$ cat config.mk
export PLATFORM = asap7
export DESIGN_NAME = mae_pipe_flat
export DESIGN_NICKNAME = d
export VERILOG_FILES = /design/src/rtl/mae_pipe_if.sv /design/src/rtl/mae_pipe.sv /design/src/flat_wrapper.sv
export SDC_FILE = /design/constraint.sdc
export NUM_CORES = 1
export LEC_CHECK = 0
export ABC_AREA = 0
export BUFFER_PORTS_ARGS = -buffer_cell BUFx2_ASAP7_75t_R
export CAP_MARGIN = 20
export CORE_ASPECT_RATIO = 1.25
export CORE_MARGIN = 1.5
export CORE_UTILIZATION = 42
export CORNER = BC
export CTS_CLUSTER_SIZE = 16
export DETAILED_ROUTE_END_ITERATION = 8
export REMOVE_ABC_BUFFERS = 1
export SYNTH_ARGS = -nofsm -noshare
export SYNTH_HDL_FRONTEND = slang
export SYNTH_SLANG_ARGS = --single-unit
$ cat constraint.sdc
# times in ps, capacitances in fF
create_clock -name clk_i -period 1780 [get_ports clk_i]
set_input_delay 178 -clock clk_i [delete_from_list [all_inputs] [get_ports clk_i]]
set_output_delay 178 -clock clk_i [all_outputs]
set_load 5 [all_outputs]
$ cat src/rtl/mae_pipe_if.sv
// Operand/result bundle for mae_pipe: the master presents tagged operand beats,
// the slave returns the result, its valid tag and the accumulator overflow flag.
interface mae_pipe_if #(
  parameter int unsigned A_WIDTH = 18,
  parameter int unsigned B_WIDTH = 18,
  parameter int unsigned P_WIDTH = 40
);
  logic               in_valid;
  logic               acc_clr;
  logic [A_WIDTH-1:0] a;
  logic [B_WIDTH-1:0] b;
  logic [P_WIDTH-1:0] c;
  logic [P_WIDTH-1:0] p;
  logic               out_valid;
  logic               ovf;

  modport master (output in_valid, acc_clr, a, b, c, input p, out_valid, ovf);
  modport slave (input in_valid, acc_clr, a, b, c, output p, out_valid, ovf);
endinterface

$ cat src/rtl/mae_pipe.sv
// Parametrised multiply / multiply-add / multiply-accumulate DSP cell with optional
// input, product and output registers; valid and acc-clear tags ride with the data.
module mae_pipe #(
  parameter int unsigned A_WIDTH  = 18,
  parameter int unsigned B_WIDTH  = 18,
  parameter int unsigned P_WIDTH  = 40,
  parameter int unsigned MODE     = 0,
  parameter int unsigned SIGNED   = 1,
  parameter int unsigned REG_IN   = 1,
  parameter int unsigned REG_MULT = 1,
  parameter int unsigned REG_OUT  = 1
) (
  input  logic      clk_i,
  input  logic      srst_i,
  input  logic      en_i,
  mae_pipe_if.slave mae_io
);
  localparam int unsigned ProdW = A_WIDTH + B_WIDTH;

  logic               vld_s1, clr_s1;
  logic [A_WIDTH-1:0] a_s1;
  logic [B_WIDTH-1:0] b_s1;
  logic [P_WIDTH-1:0] c_s1;

  if (REG_IN != 0) begin : g_in_reg
    logic               vld_q, clr_q;
    logic [A_WIDTH-1:0] a_q;
    logic [B_WIDTH-1:0] b_q;
    logic [P_WIDTH-1:0] c_q;
    always_ff @(posedge clk_i) begin
      if (srst_i) begin
        vld_q <= 1'b0;
        clr_q <= 1'b0;
        a_q   <= '0;
        b_q   <= '0;
        c_q   <= '0;
      end else if (en_i) begin
        vld_q <= mae_io.in_valid;
        clr_q <= mae_io.acc_clr;
        a_q   <= mae_io.a;
        b_q   <= mae_io.b;
        c_q   <= mae_io.c;
      end
    end
    assign vld_s1 = vld_q;
    assign clr_s1 = clr_q;
    assign a_s1   = a_q;
    assign b_s1   = b_q;
    assign c_s1   = c_q;
  end else begin : g_in_wire
    assign vld_s1 = mae_io.in_valid;
    assign clr_s1 = mae_io.acc_clr;
    assign a_s1   = mae_io.a;
    assign b_s1   = mae_io.b;
    assign c_s1   = mae_io.c;
  end

  // Full-width product, then extended to P_WIDTH according to operand signedness.
  logic [ProdW-1:0]   prod_raw;
  logic [P_WIDTH-1:0] prod_s1;
  if (SIGNED != 0) begin : g_mul_signed
    assign prod_raw = ProdW'($signed(a_s1)) * ProdW'($signed(b_s1));
    assign prod_s1  = P_WIDTH'($signed(prod_raw));
  end else begin : g_mul_unsigned
    assign prod_raw = ProdW'(a_s1) * ProdW'(b_s1);
    assign prod_s1  = P_WIDTH'(prod_raw);
  end

  logic               vld_s2, clr_s2;
  logic [P_WIDTH-1:0] prod_s2, c_s2;

  if (REG_MULT != 0) begin : g_mult_reg
    logic               vld_q, clr_q;
    logic [P_WIDTH-1:0] prod_q, c_q;
    always_ff @(posedge clk_i) begin
      if (srst_i) begin
        vld_q  <= 1'b0;
        clr_q  <= 1'b0;
        prod_q <= '0;
        c_q    <= '0;
      end else if (en_i) begin
        vld_q  <= vld_s1;
        clr_q  <= clr_s1;
        prod_q <= prod_s1;
        c_q    <= c_s1;
      end
    end
    assign vld_s2  = vld_q;
    assign clr_s2  = clr_q;
    assign prod_s2 = prod_q;
    assign c_s2    = c_q;
  end else begin : g_mult_wire
    assign vld_s2  = vld_s1;
    assign clr_s2  = clr_s1;
    assign prod_s2 = prod_s1;
    assign c_s2    = c_s1;
  end

  logic               vld_out;
  logic [P_WIDTH-1:0] p_out;
  logic               ovf_out;

  if (MODE == 2) begin : g_acc
    // The accumulator is the output register, so there is always one stage here.
    logic [P_WIDTH-1:0] acc_q, acc_d;
    logic               ovf_q, ovf_d, vld_q;
    logic [P_WIDTH:0]   sum;
    logic               add_ovf;
    logic               unused_c;

    assign sum      = {1'b0, acc_q} + {1'b0, prod_s2};
    assign add_ovf  = (SIGNED != 0) ?
                      ((acc_q[P_WIDTH-1] == prod_s2[P_WIDTH-1]) &&
                       (sum[P_WIDTH-1] != acc_q[P_WIDTH-1])) : sum[P_WIDTH];
    assign unused_c = ^c_s2;

    always_comb begin
      acc_d = acc_q;
      ovf_d = ovf_q;
      if (vld_s2) begin
        if (clr_s2) begin
          acc_d = prod_s2;
          ovf_d = 1'b0;
        end else begin
          acc_d = sum[P_WIDTH-1:0];
          ovf_d = ovf_q | add_ovf;
        end
      end
    end

    always_ff @(posedge clk_i) begin
      if (srst_i) begin
        acc_q <= '0;
        ovf_q <= 1'b0;
        vld_q <= 1'b0;
      end else if (en_i) begin
        acc_q <= acc_d;
        ovf_q <= ovf_d;
        vld_q <= vld_s2;
      end
    end

    assign p_out   = acc_q;
    assign ovf_out = ovf_q;
    assign vld_out = vld_q;
  end else begin : g_arith
    logic [P_WIDTH-1:0] res;
    logic               unused_clr;

    assign res        = (MODE == 1) ? prod_s2 + c_s2 : prod_s2;
    assign ovf_out    = 1'b0;
    assign unused_clr = clr_s2;

    if (REG_OUT != 0) begin : g_out_reg
      logic [P_WIDTH-1:0] p_q;
      logic               vld_q;
      always_ff @(posedge clk_i) begin
        if (srst_i) begin
          p_q   <= '0;
          vld_q <= 1'b0;
        end else if (en_i) begin
          p_q   <= res;
          vld_q <= vld_s2;
        end
      end
      assign p_out   = p_q;
      assign vld_out = vld_q;
    end else begin : g_out_wire
      assign p_out   = res;
      assign vld_out = vld_s2;
    end
  end

  // A frozen stage still holds its last beat; only an enabled cycle delivers it.
  assign mae_io.p         = p_out;
  assign mae_io.out_valid = vld_out & en_i;
  assign mae_io.ovf       = ovf_out;
endmodule

$ cat src/flat_wrapper.sv
// flat-port wrapper written by rule: the top's interface ports become plain ports
module mae_pipe_flat 
#(
  parameter int unsigned A_WIDTH  = 18,
  parameter int unsigned B_WIDTH  = 18,
  parameter int unsigned P_WIDTH  = 40,
  parameter int unsigned MODE     = 0,
  parameter int unsigned SIGNED   = 1,
  parameter int unsigned REG_IN   = 1,
  parameter int unsigned REG_MULT = 1,
  parameter int unsigned REG_OUT  = 1
)
  (clk_i, srst_i, en_i, mae_io_in_valid, mae_io_acc_clr, mae_io_a, mae_io_b, mae_io_c, mae_io_p, mae_io_out_valid, mae_io_ovf);
  mae_pipe_if #(.A_WIDTH(A_WIDTH), .B_WIDTH(B_WIDTH), .P_WIDTH(P_WIDTH)) mae_io_i ();
  input  logic clk_i;
  input  logic srst_i;
  input  logic en_i;
  input wire logic [$bits(mae_io_i.in_valid)-1:0] mae_io_in_valid;
  input wire logic [$bits(mae_io_i.acc_clr)-1:0] mae_io_acc_clr;
  input wire logic [$bits(mae_io_i.a)-1:0] mae_io_a;
  input wire logic [$bits(mae_io_i.b)-1:0] mae_io_b;
  input wire logic [$bits(mae_io_i.c)-1:0] mae_io_c;
  output wire logic [$bits(mae_io_i.p)-1:0] mae_io_p;
  output wire logic [$bits(mae_io_i.out_valid)-1:0] mae_io_out_valid;
  output wire logic [$bits(mae_io_i.ovf)-1:0] mae_io_ovf;
  assign mae_io_i.in_valid = mae_io_in_valid;
  assign mae_io_i.acc_clr = mae_io_acc_clr;
  assign mae_io_i.a = mae_io_a;
  assign mae_io_i.b = mae_io_b;
  assign mae_io_i.c = mae_io_c;
  assign mae_io_p = mae_io_i.p;
  assign mae_io_out_valid = mae_io_i.out_valid;
  assign mae_io_ovf = mae_io_i.ovf;
  mae_pipe #(.A_WIDTH(A_WIDTH), .B_WIDTH(B_WIDTH), .P_WIDTH(P_WIDTH), .MODE(MODE), .SIGNED(SIGNED), .REG_IN(REG_IN), .REG_MULT(REG_MULT), .REG_OUT(REG_OUT)) u_core (.clk_i(clk_i), .srst_i(srst_i), .en_i(en_i), .mae_io(mae_io_i));
endmodule
== Yosys cells after proc, flatten, opt, wreduce, memory -nomap -nowiden ==
Cells that the tools add are included.

* $mul: 1
* Bitwise gates (word level): 1

{| class="wikitable"
|+ Operators with widths
! operator !! count
|-
| $mul A18 B18 Y36 || 1
|-
| $and A1 B1 Y1 || 1
|}

* Logic and storage cells: 9
* Flip-flop bits (word level): 111
* Output and inout port bits: 42
* Bits of input ports: 81

== Logic depth before layout (Yosys ltp) ==
Gate-level depths: netlist of the first run.

* Word-level depth: 1
* Depth in mapped cells: 27
* Gate-level depth less buffers: 26

== Worst setup path before layout of the first run ==
No wires, ideal clock.

* Kind: register to register
* Start point: register u_core.g_in_reg.a_q[0], in the netlist u_core.a_s1[0]
* End point: register u_core.g_mult_reg.prod_q[26], in the netlist u_core.g_arith.res[26]
* Library setup time: 11.7 ps
* Setup slack: 1096.3 ps
* Required time: 1768.3 ps
* Arrival: 672.0 ps
* Path buffers: 3
* Clock period less this slack: 683.7 ps
* Cell stages (with the launch flop): 24
* Path through: DFFHQNx1 -> BUFx2 -> BUFx2 -> BUFx2 -> NOR2x1 -> FAx1 -> INVx1 -> FAx1 -> INVx1 -> AND3x1 -> FAx1 -> XOR2x2 -> FAx1 -> INVx1 -> AND3x1 -> OA211x2 -> OR3x1 -> NAND2x1 -> AO21x1 -> OA211x2 -> OA211x2 -> OA21x2 -> XOR2x2 -> AOI21x1

* Cells in the longest elaborated chain, start to end: 1

{| class="wikitable"
|+ Ends and longest elaborated chain
! element !! line !! RTL
|-
| from (decl) || mae_pipe.sv:27 || <nowiki>logic [A_WIDTH-1:0] a_q;</nowiki>
|-
| from (signal assigned) || mae_pipe.sv:40 || <nowiki>a_q <= mae_io.a;</nowiki>
|-
| $mul A18 B18 Y36 || mae_pipe.sv:62 || <nowiki>assign prod_raw = ProdW'($signed(a_s1)) * ProdW'($signed(b_s1));</nowiki>
|-
| to (signal assigned) || mae_pipe.sv:84 || <nowiki>prod_q <= prod_s1;</nowiki>
|-
| to (decl) || mae_pipe.sv:74 || <nowiki>logic [P_WIDTH-1:0] prod_q, c_q;</nowiki>
|}

Every way passes these cells.
A chain may end at the register's enable or synchronous reset.

== Worst setup path after layout of the first run ==
* Start point: register u_core.g_in_reg.b_q[6], in the netlist u_core.b_s1[6]
* End point: register u_core.g_mult_reg.prod_q[26], in the netlist u_core.g_arith.res[26]

* Cells in the longest elaborated chain, start to end: 1

{| class="wikitable"
|+ Ends and longest elaborated chain
! element !! line !! RTL
|-
| from (decl) || mae_pipe.sv:28 || <nowiki>logic [B_WIDTH-1:0] b_q;</nowiki>
|-
| from (signal assigned) || mae_pipe.sv:41 || <nowiki>b_q <= mae_io.b;</nowiki>
|-
| $mul A18 B18 Y36 || mae_pipe.sv:62 ||
|}

Every way passes these cells.

==> flow_metrics.py, run 1 <==
metrics = {
    "worst_setup_path": {
        "cp_slowest_cell": "DFFHQNx1",
        "reg2reg_depth": 20,
        "crit_top_cell": "FAx1",
        "startpoint": "u_core.b_s1[6]",
        "rr_endpoint": "u_core.g_arith.res[26]",
        "worst_setup_path_start_kind": "flip-flop",
        "endpoint": "u_core.g_arith.res[26]",
        "max_stage_delay_ps": 119,
        "cp-end-kind": "flip-flop",
        "cp.required_ps": 1813,
        "crit_type": "reg -> reg",
        "rrSetupSlack_ps": 1013,
        "worstReg2RegStart": "u_core.b_s1[6]",
        "worst-path-max-fanout": 26,
        "path_cells": "NOR2x1, FAx1, INVx1, FAx1, INVx1, AND3x1, FAx1, XOR2x2, FAx1, INVx1, AND3x1, OA211x2, OR3x1, NAND2x1, AO21x1, OA211x2, OA211x2, OA21x2, XOR2x2, AOI21x1",
        "arrival_ps": 801,
    },
    "clock_network": {
        "postCtsResizedCells": 0,
        "clk_pin_slew_ps": 17,
        "cts.path.max_buffers": 2,
        "cts_tree": "done",
        "root_buffer": "BUFx8",
        "htree_num_levels": 3,
        "holdBufCountCts": 0,
        "clock_sinks": 111,
        "clock_latency_ps": 50,
        "postCtsSetupBuffers": 0,
        "numCtsBuffers": 9,
    },
    "final_layout": {
        "post-route-util": 0.4364,
        "antennaDiodeCount": 0,
        "final_cell_count_no_fill": 2261,
        "area_growth_pct": 2.846,
        "regArea_um2": 32.37,
        "layout-drive-gt1-share": 0.2830,
        "layout_common_cells": "514 x INVx1, 304 x NOR2x1, 296 x FAx1",
        "nNetsFinal": 2439,
        "multi_input_area_um2": 170.7,
        "fill_cells": 2886,
        "final_area_um2": 241.3,
        "mostFrequentLayoutCell": "INVx1",
    },
    "place": {
        "place_congestion": 0.5588,
        "numPortBuffers": 80,
        "place_area_um2": 238.2,
        "dp_cells": 2244,
        "dp_hpwl_um": 3504,
        "place_ws_ps": 1018,
    },
    "flow_run": {
        "maxCapViolCount": 0,
    },
    "floorplan": {
        "die-area_um2": 710.3,
        "die-width_um": 24.14,
        "fp-row-count": 97,
        "ios": 123,
        "die_height_um": 29.43,
        "core-area_um2": 553.0,
        "start_util": 0.4243,
    },
    "global_route": {
        "grt_usage": 0.07637,
        "grt_pass1_vias": 14400,
        "grt_max_degree": 100,
        "grt_pass1_wl_um": 7214,
        "overflow": 0,
    },
    "sta": {
        "slew_violations": 0,
        "layout_worst_path_cycle_share": 0.4310,
        "whs_ps": 45.95,
        "tns_ps": 0,
        "min_period_ps": 767.2,
        "worst_slack_ps": 1013,
        "rsz0062_at_grt": "false",
        "relSlewSlack": 0.3188,
        "tightest_slew_ps": 218.0,
        "setup_viol": 0,
        "hold_viol": 0,
        "max_freq_ghz": 1.303,
        "skew_ps": 6.355,
    },
    "synth": {
        "synthCells": 2081,
        "synth_cell_types": 36,
        "netlist.area_leader.share": 0.2575,
        "synth_area_leaders": "FAx1 26%, DFFHQNx1 14%, NOR2x1 11%",
        "yosysTopAreaCell": "FAx1",
        "netlist_area_um2": 234.6,
        "yosys_warnings": 1,
        "avgSynthCellArea_um2": 0.1128,
        "ys_ff_latch": 111,
        "yosysSeqAreaShare": 0.1379,
    },
    "worst_hold_path": {
        "min_path_type": "reg -> reg",
    },
    "drt": {
        "ant_nets": 0,
        "via_per_inst": 6.444,
        "num_vias": 14570,
        "drc_errors": 0,
        "drt-initial-drc-count": 478,
        "wl_per_cell_um": 1.893,
        "wl_um": 4280,
        "drtPass1Iterations": 4,
    },
    "power_and_ir_drop": {
        "total_power_mw": 0.7796,
        "p_per_area_mw_per_mm2": 3230,
        "power.leakage_nw": 169.1,
        "vdd_drop_max_uv": 1533,
    },
    "status": {
        "status": "completed",
    },
}
-- cells in the mapped netlist --
cell type,instances
AO32x1,2
BUFx4f,1
AO22x2,1
TIELOx1,1
AND3x1,15
AO21x2,1
AND2x2,38
OR3x1,33
MAJx2,45
OA22x2,2
OA21x2,42
XNOR2x1,6
AND4x1,1
XOR2x2,84
OAI21x1,6
BUFx6f,2
BUFx3,1
NAND2x1,130
AO21x1,30
AO22x1,2
OR2x6,1
NAND3x1,1
NOR2x1,304
OA31x2,1
NOR3x1,3
AO221x1,1
AOI21x1,12
BUFx2,116
OA211x2,105
FAx1,296
OR4x1,12
DFFHQNx1,111
INVx1,516
AOI22x1,2
OR2x2,81
XNOR2x2,76
-- layout make-up --
type	instances	area share
inverters	516	0.09371
repair buffers	90	0.02973
clock inverters	6	0.004592
multi-input cells	1333	0.7074
flip-flops and latches	111	0.1341
well taps	194	0.02344
tie cells	1	0.0001813
clock buffers	10	0.006827
-- state kept, by name, summed over array words and instances (netlist names) --
register,cells
u_core.a_s1,18
u_core.mae_io.p,36
u_core.g_arith.res,36
u_core.g_arith.g_out_reg.vld_q,1
u_core.g_mult_reg.vld_q,1
u_core.b_s1,18
u_core.g_in_reg.vld_q,1
-- power by group --
part / total [mW] / internal [mW] / switching, mW
clock: 0.0668 / 0.0271 / 0.0397
sequential: 0.144 / 0.119 / 0.0255
combinational: 0.568 / 0.275 / 0.293
-- worst min path at each step --
stage                                 from                endpoint  slack (ps)  cells past startpoint
floorplan           u_core.g_arith.res[19]  u_core.g_arith.res[19]          44                      2
global placement    u_core.g_arith.res[35]  u_core.g_arith.res[35]          46                      2
detailed placement  u_core.g_arith.res[33]  u_core.g_arith.res[33]          46                      2
CTS                 u_core.g_arith.res[33]  u_core.g_arith.res[33]          46                      2
global route        u_core.g_arith.res[35]  u_core.g_arith.res[35]          48                      2
finish              u_core.g_arith.res[27]  u_core.g_arith.res[27]          46                      2
-- cells by family after synthesis --
logic type / synth area share
compound gates: 0.09781
xor+xnor: 0.1138
fa+ha+maj: 0.2827
flops: 0.1379
other cells: 0.0001864
simple gates: 0.2332
buf+inv: 0.1343
-- routing by layer --
| metal | wire length [um] | global-route usage | up-vias |
|---|---|---|---|
| M2 | 1664 | 0.1799 | 8454 |
| M1 | - | - | 5422 |
| M6 | 0 | 0 | 0 |
| M7 | 0 | 0 | - |
| M5 | 51 | 0.01086 | 0 |
| M4 | 285 | 0.01369 | 41 |
| M3 | 2279 | 0.1643 | 654 |
-- worst max-delay path: cells and delay by family (launching register included) --
family | cells | cell delay (ps)
AND/OR/NAND/NOR | 5 | 112
XOR/XNOR | 2 | 53
buffers and inverters | 3 | 75
adder cells (fa/ha/maj) | 4 | 251
flip-flops | 1 | 119
AO/OA/AOI/OAI | 6 | 123
Note: power is estimated with default switching activity, not from simulation.
==> run 2: changes to the inputs <==
Settings changed: ABC_AREA 0 to 1.
Clock period 1780 ps to 735 ps, I/O delays scaled along.
==> run 2 against run 1 <==
Against the previous run:
- clock skew is 2.0 ps lower
- sequential power up 120%
- flip-flop and latch count did not move
- worst setup slack got worse by 950 ps
- clock-buffer cell count is 2 higher
- global-route usage rose by 0.85 points
- sequential share of layout area down 0.18 points
- via count is 4.4% higher
- non-clock buffer count rose by 31
- first-iteration DRC count decreased by 16%
- cell count is 3.0% higher
- critical endpoint is now u_core.g_arith.res[34]
- highest routed layer unchanged
==> flow_metrics.py, run 2 <==
metrics = {
    "global_route": {
        "grt_pass1_vias": 15040,
        "grt_pass1_wl_um": 7851,
        "grt_max_degree": 76,
        "grt_usage": 0.08489,
        "overflow": 0,
    },
    "worst_setup_path": {
        "cp-end-kind": "flip-flop",
        "cp.required_ps": 773,
        "worst-path-max-fanout": 10,
        "max_stage_delay_ps": 89,
        "cp_slowest_cell": "FAx1",
        "arrival_ps": 709,
        "crit_type": "reg -> reg",
        "path_cells": "XNOR2x2, NOR2x1, AND2x2, NOR2x1, XNOR2x2, INVx1, FAx1, FAx1, INVx1, FAx1, INVx1, FAx1, XOR2x2, AND2x2, AND2x2, AND2x2, NAND2x1, NOR2x1, AOI211x1, OR2x2, AOI21x1",
        "worst_setup_path_start_kind": "flip-flop",
    },
    "place": {
        "place_congestion": 0.5936,
        "dp_cells": 2314,
        "dp_hpwl_um": 4085,
        "numPortBuffers": 80,
    },
    "sta": {
        "hold_viol": 0,
        "rsz0062_at_grt": "false",
        "tightest_slew_ps": 184.8,
        "tns_ps": 0,
        "skew_ps": 4.375,
        "max_freq_ghz": 1.491,
        "slew_violations": 0,
        "setup_viol": 0,
        "relSlewSlack": 0.4224,
        "min_period_ps": 670.7,
        "layout_worst_path_cycle_share": 0.9126,
    },
    "power_and_ir_drop": {
        "p_per_area_mw_per_mm2": 7597,
        "power.leakage_nw": 163.2,
        "vdd_drop_max_uv": 2478,
        "total_power_mw": 1.858,
    },
    "drt": {
        "wl_m2_um": 1808,
        "drc_errors": 0,
        "via_per_inst": 6.529,
        "drtPass1Iterations": 4,
        "m3_length_um": 2468,
        "wl_per_cell_um": 2.053,
        "num_vias": 15210,
        "dr_wl_m4_um": 405,
        "wl_um": 4781,
        "routed.top_layer": "M5",
        "ant_nets": 0,
        "drt-initial-drc-count": 401,
    },
    "synth": {
        "synth-main-ff-cell": "DFFHQNx1",
        "yosysSeqAreaShare": 0.1376,
        "synth_top_cells_by_count": "553 x INVx1, 357 x NOR2x1, 296 x FAx1",
        "netlist.area_leader.share": 0.2569,
        "yosysMostFrequentCell": "INVx1",
        "yosys_warnings": 1,
        "ys_ff_latch": 111,
        "synthArstFlopShare": 0,
        "synth_area_leaders": "FAx1 26%, DFFHQNx1 14%, NOR2x1 13%",
        "yosysTopAreaCell": "FAx1",
        "synth_cell_types": 36,
        "synthCells": 2114,
        "avgSynthCellArea_um2": 0.1112,
        "netlist_area_um2": 235.1,
    },
    "clock_network": {
        "cts_tree": "done",
        "cts.path.max_buffers": 2,
        "root_buffer": "BUFx8",
        "clk_pin_slew_ps": 19,
        "clock_sinks": 111,
        "holdBufCountCts": 0,
        "htree_num_levels": 3,
        "clock_latency_ps": 47,
        "numCtsBuffers": 9,
        "postCtsSetupBuffers": 0,
        "postCtsResizedCells": 0,
    },
    "floorplan": {
        "ios": 123,
        "die-width_um": 24.16,
        "die_height_um": 29.45,
        "core-area_um2": 553.0,
        "start_util": 0.4252,
        "fp-row-count": 97,
        "die-area_um2": 711.7,
    },
    "final_layout": {
        "multi_input_area_um2": 169.2,
        "area_growth_pct": 4.024,
        "mostFrequentLayoutCell": "INVx1",
        "regArea_um2": 32.37,
        "post-route-util": 0.4424,
        "layout-drive-gt1-share": 0.2178,
        "layout_common_cells": "552 x INVx1, 357 x NOR2x1, 296 x FAx1",
        "antennaDiodeCount": 0,
        "nNetsFinal": 2508,
        "fill_cells": 2964,
        "final_cell_count_no_fill": 2329,
    },
    "worst_hold_path": {
        "min_path_type": "reg -> reg",
    },
    "flow_run": {
        "maxCapViolCount": 0,
    },
    "status": {
        "status": "completed",
    },
}
[run 2: cell types whose count changed after synthesis, sizes merged, moves of 32 or more]
cell / delta
MAJ: -40
AO21: +101
XOR2: +46
XNOR2: -53
OR2: -80
NAND2: -76
AOI21: +95
OA21: +35
OA211: -101
OR3: -32
NOR2: +57
AND2: +40
INV: +43
[run 2: cell type report]
type,count,share of cell area
flip-flops and latches,111,0.1323
clock buffers,12,0.01013
inverters,559,0.1004
clock inverters,3,0.003159
well taps,194,0.02313
multi-input cells,1328,0.6918
repair buffers,121,0.03880
tie cells,1,0.0001788
[run 2: worst max-delay path: cells and delay by family, from the launching register on]
family | cells | cell delay [ps]
simple gates | 9 | 146
xor+xnor | 3 | 121
buf+inv | 3 | 53
compound gates | 2 | 20
flops | 1 | 64
fa+ha+maj | 4 | 249
[run 2: per-stage QoR]
stage          instance area [um^2]  setup WS, ps  hold slack, ps
2_1_floorplan                 226.2         74.04           33.73
3_3_place_gp                  241.4         68.03           34.30
3_5_place_dp                  241.4         60.10           34.45
4_1_cts                       244.6         61.64           33.03
5_1_grt                       244.6         40.00           34.58
6_report                      244.6         64.27           34.44
[run 2: path summary, 6_finish.rpt]
| check | startpoint | depth (start not counted) | to | slack, ps |
|---|---|---|---|---|
| setup / recovery | u_core.b_s1[5] | 21 | u_core.g_arith.res[34] | 64 |
| hold / removal | u_core.g_arith.res[11] | 1 | u_core.mae_io.p[11] | 34 |
| setup reg to reg | u_core.b_s1[5] | 21 | u_core.g_arith.res[34] | 64 |
| hold reg to reg | u_core.g_arith.res[11] | 1 | u_core.mae_io.p[11] | 34 |
[run 2: power breakdown]
part / internal [mW] / switching [mW]
registers: 0.287 / 0.0347
logic: 0.604 / 0.745
clock network: 0.0960 / 0.0916
[run 2: metal layers]
metal | global-route usage | vias up
M5 | 0.01810 | 0
M7 | 0 | -
M1 | - | 5509
M2 | 0.2020 | 8901
M3 | 0.1762 | 744
M4 | 0.01581 | 53
M6 | 0 | 0
[run 2: logic make-up (layout without fill, tap and decap cells)]
logic type      count (synthesis)  in the layout  share of synthesized area
simple gates                  510            510                     0.1935
xor+xnor                      159            159                     0.1090
flops                         111            111                     0.1376
buf+inv                       674            695                     0.1425
fa+ha+maj                     301            301                     0.2597
other cells                     1              1                  0.0001860
compound gates                358            358                     0.1575
==> run 3: changes to the inputs <==
Settings changed: CTS_BUF_LIST set to BUFx16f_ASAP7_75t_R.
==> run 3 against run 2 <==
Against the previous run:
- clock power increased by 22%
- clock-buffer cell count decreased by 2
- final area increased by 0.35%
- worst hold slack got worse by 1.5 ps
- wire length decreased by 0.15%
- critical path depth unchanged
- non-clock buffer count unchanged
- maximum frequency increased by 0.32%
- register-to-register slack improved by 2 ps
- sequential share of layout area about the same
- largest power group unchanged
- cell count unchanged
==> flow_metrics.py, run 3 (synthesis results as in run 2) <==
metrics = {
    "worst_setup_path": {
        "crit_type": "reg -> reg",
        "rrSetupSlack_ps": 66,
        "reg2reg_depth": 21,
        "max_stage_delay_ps": 89,
        "arrival_ps": 702,
        "endpoint": "u_core.g_arith.res[34]",
        "path_cells": "XNOR2x2, NOR2x1, AND2x2, NOR2x1, XNOR2x2, INVx1, FAx1, FAx1, INVx1, FAx1, INVx1, FAx1, XOR2x2, AND2x2, AND2x2, AND2x2, NAND2x1, NOR2x1, AOI211x1, OR2x2, AOI21x1",
        "worst_setup_path_start_kind": "flip-flop",
        "startpoint": "u_core.b_s1[5]",
        "rr_endpoint": "u_core.g_arith.res[34]",
        "cp.required_ps": 768,
        "cp-end-kind": "flip-flop",
        "worstReg2RegStart": "u_core.b_s1[5]",
        "worst-path-max-fanout": 10,
        "cp_slowest_cell": "FAx1",
    },
    "sta": {
        "min_period_ps": 668.6,
        "rsz0062_at_grt": "false",
        "whs_ps": 32.97,
        "slew_violations": 0,
        "tns_ps": 0,
        "max_freq_ghz": 1.496,
        "hold_viol": 0,
        "skew_ps": 5.337,
        "layout_worst_path_cycle_share": 0.9097,
        "tightest_slew_ps": 181.4,
        "setup_viol": 0,
        "relSlewSlack": 0.4333,
    },
    "status": {
        "status": "completed",
    },
    "global_route": {
        "grt_usage": 0.08483,
        "grt_max_degree": 76,
        "grt_pass1_wl_um": 7854,
        "overflow": 0,
        "grt_pass1_vias": 15030,
    },
    "final_layout": {
        "antennaDiodeCount": 0,
        "area_growth_pct": 4.384,
        "layout-drive-gt1-share": 0.2178,
        "mostFrequentLayoutCell": "INVx1",
        "nNetsFinal": 2508,
        "layout_common_cells": "552 x INVx1, 357 x NOR2x1, 296 x FAx1",
    },
    "drt": {
        "wl_um": 4774,
        "num_vias": 15150,
        "ant_nets": 0,
        "drtPass1Iterations": 4,
        "drt-initial-drc-count": 412,
        "via_per_inst": 6.505,
        "wl_per_cell_um": 2.050,
        "drc_errors": 0,
    },
    "floorplan": {
        "fp-row-count": 97,
        "die-width_um": 24.16,
        "start_util": 0.4252,
        "core-area_um2": 553.0,
        "ios": 123,
        "die-area_um2": 711.7,
        "die_height_um": 29.45,
    },
    "clock_network": {
        "clock_latency_ps": 43,
        "postCtsSetupBuffers": 0,
        "holdBufCountCts": 0,
        "cts.path.max_buffers": 2,
        "clock_sinks": 111,
        "numCtsBuffers": 9,
        "cts_tree": "done",
        "postCtsResizedCells": 0,
        "root_buffer": "BUFx16f",
        "htree_num_levels": 3,
        "clk_pin_slew_ps": 13,
    },
    "power_and_ir_drop": {
        "p_sw_frac": 0.4637,
        "p_per_area_mw_per_mm2": 7750,
        "p_sw_mw": 0.8821,
        "clkPwrFrac": 0.121,
        "pwr-share-seq": 0.170,
        "power.leakage_nw": 164.2,
        "intPower_mw": 1.020,
        "power_frac_comb": 0.709,
        "vdd_drop_max_uv": 2509,
    },
    "flow_run": {
        "maxCapViolCount": 0,
    },
    "place": {
        "place_congestion": 0.5936,
        "dp_hpwl_um": 4085,
        "numPortBuffers": 80,
    },
    "worst_hold_path": {
        "min_path_type": "reg -> reg",
    },
}
run 3: cell types whose count changed in the layout (fill, tap and decap cells not counted), sizes merged:
cell	change
BUF	-2
INV	+2
run 3: stage by stage:
| stage | instance area (um^2) | setup slack [ps] | total power [mW] | utilization | cells |
|---|---|---|---|---|---|
| CTS | 245.5 | 62.69 | 1.913 | 0.4439 | 2329 |
| detailed placement | 241.4 | 60.10 | 1.685 | 0.4365 | 2314 |
| global route | 245.5 | 40.69 | 1.980 | 0.4439 | 2329 |
| global placement | 241.4 | 68.03 | 1.675 | 0.4365 | 2314 |
| floorplan | 226.2 | 74.04 | 1.549 | - | 1999 |
| finish | 245.5 | 66.38 | 1.902 | 0.4439 | 2329 |
run 3: worst min-delay path by stage:
stage                                  from                        endpoint  slack [ps]  cells after the start
finish               u_core.g_arith.res[10]             u_core.mae_io.p[10]          33                      1
global route          u_core.g_arith.res[5]              u_core.mae_io.p[5]          35                      1
CTS                   u_core.g_arith.res[3]              u_core.mae_io.p[3]          32                      1
detailed placement   u_core.g_arith.res[20]             u_core.mae_io.p[20]          34                      1
global placement    u_core.g_mult_reg.vld_q  u_core.g_arith.g_out_reg.vld_q          34                      1
floorplan           u_core.g_mult_reg.vld_q  u_core.g_arith.g_out_reg.vld_q          34                      1
run 3: per-layer routing:
layer  global-route usage  routed length [um]
M6                      0                   0
M3                 0.1767                2474
M2                 0.2013                1820
M7                      0                   0
M4                0.01651                 388
M5                0.01726                  91
run 3: power groups by stage:
stage | combinational (mW) | clock, mW | sequential, mW
2_1_floorplan | 1.20 | 0 | 0.348
3_3_place_gp | 1.35 | 0 | 0.330
3_5_place_dp | 1.35 | 0 | 0.330
4_1_cts | 1.36 | 0.234 | 0.323
5_1_grt | 1.41 | 0.241 | 0.325
6_report | 1.35 | 0.230 | 0.323
run 3: area by class of cell:
class                   count  area, um^2
inverters                 559       24.57
fillers                  2951       307.5
clock buffers              10       3.208
flip-flops and latches    111       32.37
tie cells                   1     0.04374
clock inverters             5      0.8894
multi-input cells        1328       169.2
repair buffers            121       9.492
well taps                 194       5.657
run 3: worst max-delay path, delay by kind of cell (launching register included):
kind | cells | cell delay, ps
DFF | 1 | 63
xor gates and xnor gates | 3 | 121
buffers and inverters | 3 | 52
AOI/OAI and AO/OA | 2 | 20
adders and majority gates | 4 | 249
and+or+nand+nor | 9 | 146
